[config.mk]
export PLATFORM = ihp-sg13g2
export DESIGN_NAME = regfile_wb_arbiter
export DESIGN_NICKNAME = d
export VERILOG_FILES = /design/src/rtl/regfile_wb_arbiter.sv
export SDC_FILE = /design/constraint.sdc
export NUM_CORES = 1
export LEC_CHECK = 0
export BUFFER_PORTS_ARGS = -buffer_cell sg13g2_buf_2
export CELL_PAD_IN_SITES_DETAIL_PLACEMENT = 0
export CELL_PAD_IN_SITES_GLOBAL_PLACEMENT = 2
export CORE_ASPECT_RATIO = 0.9
export CORE_MARGIN = 20
export CORE_UTILIZATION = 30
export DETAILED_ROUTE_END_ITERATION = 16
export PLACE_DENSITY_LB_ADDON = 0.3
export SLEW_MARGIN = 20
export SYNTH_ARGS = -nofsm -noshare
export SYNTH_HDL_FRONTEND = slang
export SYNTH_SLANG_ARGS = --single-unit
[constraint.sdc]
create_clock -name clk -period 3.13 [get_ports clk]
set_clock_uncertainty 0.2 [all_clocks]
set_input_delay 0.4695 -clock clk [delete_from_list [all_inputs] [get_ports clk]]
set_output_delay 0.4695 -clock clk [all_outputs]
set_load 0.005 [all_outputs]
[src/rtl/regfile_wb_arbiter.sv]
// Write-back arbiter for a single-write-port register file: an init sweep after
// reset, then round-robin valid/ready arbitration among ALU, load and debug.
module regfile_wb_arbiter #(
  parameter int unsigned       DATA_W     = 32,
  parameter int unsigned       ADDR_W     = 5,
  parameter int unsigned       NREG       = 32,
  parameter logic [DATA_W-1:0] INIT_VALUE = '0,
  parameter bit                INIT_EN    = 1'b1
) (
  input  logic                  clk,
  input  logic                  Reset,
  input  logic [2:0]            req_valid,
  output logic [2:0]            req_ready,
  input  logic [3*ADDR_W-1:0]   req_rd,
  input  logic [3*DATA_W-1:0]   req_data,
  output logic                  RegWrite,
  output logic [ADDR_W-1:0]     rd,
  output logic [DATA_W-1:0]     wd,
  output logic [1:0]            grant_id,
  output logic                  init_done
);

  localparam int unsigned       NREQ     = 3;
  localparam logic [0:0]        ST_INIT  = 1'b0;
  localparam logic [0:0]        ST_RUN   = 1'b1;
  localparam logic [ADDR_W-1:0] LAST_REG = ADDR_W'(NREG - 1);
  localparam logic [1:0]        INIT_ID  = 2'd3;

  logic [0:0]        state, state_n;
  logic [ADDR_W-1:0] cnt, cnt_n;
  logic [1:0]        ptr, ptr_n;
  logic              we_n;
  logic [ADDR_W-1:0] rd_n;
  logic [DATA_W-1:0] wd_n;
  logic [1:0]        gid_n;
  logic              done_n;

  logic [1:0]        cand0, cand1, gidx;
  logic              xfer;

  logic [ADDR_W-1:0] rd_arr   [NREQ];
  logic [DATA_W-1:0] data_arr [NREQ];

  for (genvar g = 0; g < NREQ; g++) begin : g_unpack
    assign rd_arr[g]   = req_rd[g*ADDR_W +: ADDR_W];
    assign data_arr[g] = req_data[g*DATA_W +: DATA_W];
  end

  function automatic logic [1:0] wrap_inc(input logic [1:0] i);
    return (i == 2'd2) ? 2'd0 : i + 2'd1;
  endfunction

  // Round-robin search starting just after the last granted requester.
  always_comb begin
    cand0 = wrap_inc(ptr);
    cand1 = wrap_inc(cand0);
    xfer  = 1'b1;
    gidx  = ptr;
    if (req_valid[cand0])      gidx = cand0;
    else if (req_valid[cand1]) gidx = cand1;
    else if (req_valid[ptr])   gidx = ptr;
    else                       xfer = 1'b0;
    // Nothing is accepted outside RUN or while reset is being applied.
    if ((state != ST_RUN) || Reset) xfer = 1'b0;
  end

  assign req_ready = xfer ? (3'b001 << gidx) : 3'b000;

  always_comb begin
    state_n = state;
    cnt_n   = cnt;
    ptr_n   = ptr;
    we_n    = 1'b0;
    rd_n    = rd;
    wd_n    = wd;
    gid_n   = grant_id;
    done_n  = init_done;
    case (state)
      ST_INIT: begin
        we_n  = 1'b1;
        rd_n  = cnt;
        wd_n  = INIT_VALUE;
        gid_n = INIT_ID;
        cnt_n = cnt + ADDR_W'(1);
        if (cnt == LAST_REG) begin
          done_n  = 1'b1;
          state_n = ST_RUN;
        end
      end
      default: begin
        if (xfer) begin
          ptr_n = gidx;
          rd_n  = rd_arr[gidx];
          wd_n  = data_arr[gidx];
          gid_n = gidx;
          // x0 is hardwired zero: the handshake completes but nothing is written.
          we_n  = (rd_arr[gidx] != '0);
        end
      end
    endcase
  end

  always_ff @(posedge clk) begin
    if (Reset) begin
      state     <= INIT_EN ? ST_INIT : ST_RUN;
      cnt       <= '0;
      ptr       <= '0;
      RegWrite  <= 1'b0;
      rd        <= '0;
      wd        <= '0;
      grant_id  <= '0;
      init_done <= !INIT_EN;
    end else begin
      state     <= state_n;
      cnt       <= cnt_n;
      ptr       <= ptr_n;
      RegWrite  <= we_n;
      rd        <= rd_n;
      wd        <= wd_n;
      grant_id  <= gid_n;
      init_done <= done_n;
    end
  end

endmodule

==> results of run 1 <==
report_power, final:
part	switching, mW	internal (mW)
clock network	0.145	0.113
logic	0.0582	0.0714
registers	0.00307	0.850
per-layer routing:
| metal | wire, um | track usage, % |
|---|---|---|
| Metal2 | 8040 | 17.2 |
| Metal3 | 6610 | 11.4 |
| Metal4 | 122 | 0 |
| Metal5 | 0 | 0 |
cell usage in the layout (no fill, tap or decap), drive strengths merged:
| master | synthesis | final |
|---|---|---|
| nand3 | 5 | 5 |
| a21o | 4 | 4 |
| inv | 7 | 14 |
| xor2 | 1 | 1 |
| nor3 | 6 | 6 |
| a22oi | 44 | 44 |
| and3 | 1 | 1 |
| nand2 | 30 | 30 |
| nor2 | 23 | 23 |
| tiehi | 1 | 49 |
| nand3b | 1 | 1 |
| nand2b | 6 | 6 |
| and2 | 7 | 7 |
| or4 | 1 | 1 |
| buf | 23 | 195 |
| a21oi | 39 | 39 |
| mux2 | 26 | 26 |
| a221oi | 2 | 2 |
| dfrbpq | 49 | 49 |
| and4 | 1 | 1 |
| nor4 | 1 | 1 |
| xnor2 | 3 | 3 |
| o21ai | 21 | 21 |
| nor2b | 4 | 4 |
| nand4 | 3 | 3 |
| or2 | 1 | 1 |
registers in the layout, summed over array words and instances (netlist names):
register	flops
rd	5
RegWrite	1
state	1
init_done	1
grant_id	2
wd	32
cnt	5
ptr	2
worst paths after layout:
kind,end,slack [ns],depth (start not counted)
min reg2reg,init_done$_SDFFE_PP0P_,0.12,2
max reg2reg,wd[13]$_SDFFE_PP0P_,1.06,7
min,init_done$_SDFFE_PP0P_,0.12,2
max,req_ready[1],0.69,6
worst max-delay path, cell delays in order:
cell	delay (ns)
buf_2	0.08
nor2b_2	0.10
o21ai_1	0.26
nand2_2	0.25
nor4_2	0.42
buf_2	0.18
final cells by class:
type | count | area [sq um] | area share (%)
Multi-Input combinational cell | 230 | 2400 | 34.3
Sequential cell | 49 | 2400 | 34.3
Timing Repair Buffer | 186 | 1640 | 23.4
Tie cell | 49 | 356 | 5.08
Clock buffer | 9 | 131 | 1.87
Clock inverter | 7 | 38.1 | 0.544
Inverter | 7 | 38.1 | 0.544
through the flow:
step	util, %	setup slack [ns]	hold WS, ns	instance area, sq um
finish	43.8	0.691	0.116	7000
global route	43.8	0.501	0.153	7000
CTS	43.8	0.673	0.117	7000
detailed placement	42.8	0.644	0.102	6830
global placement	42.8	0.713	0.106	6830
floorplan	-	1.20	0.0892	5400
logic make-up (layout without fill, tap and decap cells):
logic type	Yosys count	in the layout
other	1	49
muxes	26	26
and+or+nand+nor	90	90
DFF	49	49
buffers and inverters	30	209
AOI/OAI and AO/OA	110	110
xor gates and xnor gates	4	4
==> flow_summary.json, run 1 <==
{
  "status": "finished clean",
  "dp.final_hpwl_mm": 12.5,
  "fill_cells": 1032,
  "syn_area_sq_mm": 0.00505,
  "max-clock-path-buffers": 2,
  "cap_viol_max_count": 0,
  "post-route-period-util_pct": 77.9,
  "drtIter0Drc": 75,
  "cts_tree": "built",
  "setup_tns_ns": 0,
  "pwr_density_cell_mw_per_mm2": 177,
  "syn_area_per_cell_sq_um": 16.3,
  "postRouteAntennaNets": 0,
  "layout.cells.non_filler": 537,
  "pin_count": 160,
  "clk_pin_slew_ns": 0.05,
  "drive_gt1_share_pct": 32.0,
  "ir_drop_v": 0.00211,
  "hold_start": "init_done$_SDFFE_PP0P_",
  "p_leak_nw": 586,
  "r2r_start": "ptr[1]$_SDFFE_PP0P_",
  "worst_pin_slew_ns": 0.524,
  "nets": 648,
  "drv_fanout": 0,
  "synth_top_area_cell": "dfrbpq_1",
  "wire_per_inst_um": 27.5,
  "yosysMostFrequentCell": "dfrbpq_1",
  "worstHoldPathType": "flop to flop",
  "cts_resized": 0,
  "yosysUniqueCellTypes": 32,
  "grt_pass1_wl_mm": 21.7,
  "synth_comb_area_leader": "compound AO/OA/AOI/OAI gates",
  "synth_mux_area_share_pct": 9.35,
  "detail_route.wirelength_mm": 14.8,
  "grt.total_usage_pct": 6.98,
  "clockRootBuffer": "buf_4",
  "start_util_pct": 31.6,
  "startpoint": "req_valid[2]",
  "synth_area_leaders": "dfrbpq_1 (48%), a22oi_1 (9.5%), mux2_1 (9.3%)",
  "yosys.area_share.simple_pct": 15.1,
  "start_kind": "input pin",
  "synth-seq-cells": 49,
  "finalWeightedCongestion": 0.600,
  "antenna_found_initial": 0,
  "netlist_instances": 310,
  "crit_fanout": 8,
  "crit_type": "input pin to output pin",
  "via_count": 2842,
  "end_kind": "output pin",
  "nWellTaps": 0,
  "finalHoldViolations": 0,
  "cts.sinks": 49,
  "cts_setup_buffers": 0,
  "dp.cells": 521,
  "dieWidth_um": 177,
  "slew_violations": 0,
  "die_h_um": 163,
  "fin_total_pwr_mw": 1.24,
  "core-area_sq_mm": 0.0160,
  "drc": 0,
  "synthToLayoutAreaGrowth_pct": 38.7,
  "synth_compound_area_share_pct": 21.9,
  "fp-row-count": 31,
  "timing.fmax_mhz": 410,
  "viasPerCell": 5.29,
  "grt_start_max_net_pins": 9,
  "grt_setup_unrepaired": "no",
  "synthFlopType": "dfrbpq_1",
  "required_ns": 2.46,
  "clock_latency_ns": 0.23,
  "dieArea_sq_mm": 0.0288,
  "final-setup-viol-count": 0,
  "yosys_warnings": 1,
  "first_pass_iters": 4,
  "yosys-top-cells-count": "dfrbpq_1 (49), a22oi_1 (44), a21oi_1 (38)",
  "cts-hold-fix-buffers": 0,
  "diodes": 0,
  "arrival_ns": 1.77,
  "cts_max_level": 3,
  "numCtsBuffers": 9,
  "netlist.area_leader.share_pct": 47.6,
  "period_needed_ns": 2.44,
  "synth_xor_area_share_pct": 1.15,
  "overflow": 0,
  "slew_headroom_pct": 79.1,
  "synth-seq-area-share_pct": 47.6,
  "port_buffers": 159,
  "grt_pass1_vias": 3111
}
Note: power is estimated with default switching activity, not from simulation.
==> run 2: changes to the inputs <==
Settings changed: CORE_UTILIZATION 30 to 25.
Clock period 3.13 ns to 2 ns, I/O delays scaled along.
==> run 2 against run 1 <==
  * Power increased by 74%
  * Register-to-register slack got worse by 0.79 ns
  * Die area increased by 15%
  * Count of clock-buffer cells in the layout unchanged
  * Non-clock buffer count increased by 7
  * Highest routed layer unchanged
  * Setup slack got worse by 0.51 ns
  * Utilization decreased by 6.6 points
  * Routed wire length increased by 5.2%
==> flow_summary.json, run 2 (synthesis gave the netlist of run 1 again) <==
{
  "status": "finished clean",
  "fp-row-count": 34,
  "final-setup-viol-count": 0,
  "fin_util_pct": 37.2,
  "rrSetupSlack_ns": 0.27,
  "nets": 655,
  "dr_wl_metal3_mm": 6.90,
  "final_common_cell": "buf_2",
  "cts_max_level": 3,
  "cap_viol_max_count": 0,
  "dp.cells": 528,
  "layout_common_cells": "buf_2 (164), dfrbpq_1 (49), tiehi (49)",
  "pin_count": 160,
  "r2r_cells": 7,
  "diodes": 0,
  "grt_start_max_net_pins": 9,
  "place_area_sq_mm": 0.00689,
  "p_leak_nw": 775,
  "slew_violations": 0,
  "required_ns": 1.50,
  "dieArea_sq_mm": 0.0332,
  "cts_resized": 0,
  "hold_path_end": "wd[16]$_SDFFE_PP0P_",
  "timing.fmax_mhz": 549,
  "clk_pin_slew_ns": 0.03,
  "start_kind": "flop",
  "antenna_found_initial": 0,
  "drive_gt1_share_pct": 32.5,
  "port_buffers": 159,
  "grt_pass1_wl_mm": 22.6,
  "finalHoldViolations": 0,
  "clock_latency_ns": 0.17,
  "post-route-period-util_pct": 91.1,
  "grt.total_usage_pct": 6.22,
  "design_area_sq_mm": 0.00715,
  "worst_pin_slew_ns": 0.334,
  "crit_fanout": 8,
  "numCtsBuffers": 9,
  "setup_tns_ns": 0,
  "largest_register_ffs": 32,
  "cts_tree": "built",
  "end_kind": "output pin",
  "die_h_um": 175,
  "min_delay_path_depth": 3,
  "synthToLayoutAreaGrowth_pct": 41.6,
  "detail_route.wirelength_mm": 15.5,
  "top_layer": "Metal4",
  "arrival_ns": 1.32,
  "overflow": 0,
  "holdWs_ns": 0.0842,
  "slew_headroom_pct": 86.7,
  "grt_pass1_vias": 3100,
  "finalWeightedCongestion": 0.598,
  "crit_type": "flop to output pin",
  "ir_drop_v": 0.00512,
  "core-area_sq_mm": 0.0192,
  "clockRootBuffer": "buf_8",
  "top_regs": "wd: 32 flops, cnt: 5 flops, rd: 5 flops",
  "start_util_pct": 26.3,
  "dr_wl_metal4_um": 217,
  "timing.rr.end": "wd[9]$_SDFFE_PP0P_",
  "max-clock-path-buffers": 2,
  "regMostFlops": "wd",
  "wire_per_inst_um": 28.6,
  "dieWidth_um": 190,
  "dp.final_hpwl_mm": 13.1,
  "drv_fanout": 0,
  "first_pass_iters": 4,
  "cts-hold-fix-buffers": 0,
  "worstHoldPathType": "input pin to flop",
  "wl_metal2_mm": 8.43,
  "drc": 0,
  "cts.sinks": 49,
  "layout.cells.non_filler": 544,
  "grt_setup_unrepaired": "no",
  "nWellTaps": 0,
  "pwr_density_cell_mw_per_mm2": 303,
  "drtIter0Drc": 85,
  "via_count": 2845,
  "period_needed_ns": 1.82,
  "postRouteAntennaNets": 0,
  "cts_setup_buffers": 0,
  "viasPerCell": 5.23,
  "r2r_start": "ptr[1]$_SDFFE_PP0P_",
  "hold_start": "req_data[48]"
}
run 2: cell count changes in the layout (fill, tap and decap cells not counted), sizes merged:
cell / before / now
buf: 195 / 202
run 2: layout make-up:
cell class / count / area [sq um]
multi-input cells: 230 / 2400
fillers: 1308 / 12000
clock inverters: 7 / 38.1
flip-flops and latches: 49 / 2400
repair buffers: 193 / 1700
tie cells: 49 / 356
clock buffers: 9 / 212
inverters: 7 / 38.1
run 2: critical path, stage by stage, from the launching register on:
cell and delay, ns:
dfrbpq_1 0.25, nor2b_2 0.10, o21ai_1 0.16, a221oi_1 0.30, and2_1 0.23, buf_2 0.12
run 2: worst max-delay path by stage:
stage / startpoint / endpoint / slack [ns] / depth (start not counted)
2_1_floorplan: req_valid[2] / req_ready[1] / 0.41 / 6
3_3_place_gp: req_valid[2] / wd[15]$_SDFFE_PP0P_ / 0.14 / 8
5_1_grt: ptr[1]$_SDFFE_PP0P_ / req_ready[0] / 0.05 / 5
3_5_place_dp: req_valid[2] / wd[15]$_SDFFE_PP0P_ / 0.12 / 8
6_report: ptr[1]$_SDFFE_PP0P_ / req_ready[0] / 0.18 / 5
4_1_cts: ptr[1]$_SDFFE_PP0P_ / req_ready[0] / 0.16 / 5
run 2: power by group:
group          internal, mW  switching (mW)
clock network         0.342           0.275
registers              1.34         0.00476
logic                 0.113          0.0918
run 2: layer usage:
| metal | vias up | track usage [%] |
|---|---|---|
| Metal4 | 0 | 0 |
| Metal1 | 1577 | - |
| Metal3 | 26 | 10.0 |
| Metal2 | 1242 | 15.4 |
| Metal5 | - | 0 |
run 2: stage by stage:
stage	total power, mW	setup WS (ns)
3_5_place_dp	1.56	0.118
6_report	2.16	0.177
4_1_cts	2.19	0.164
2_1_floorplan	1.45	0.407
3_3_place_gp	1.56	0.145
5_1_grt	2.25	0.0473
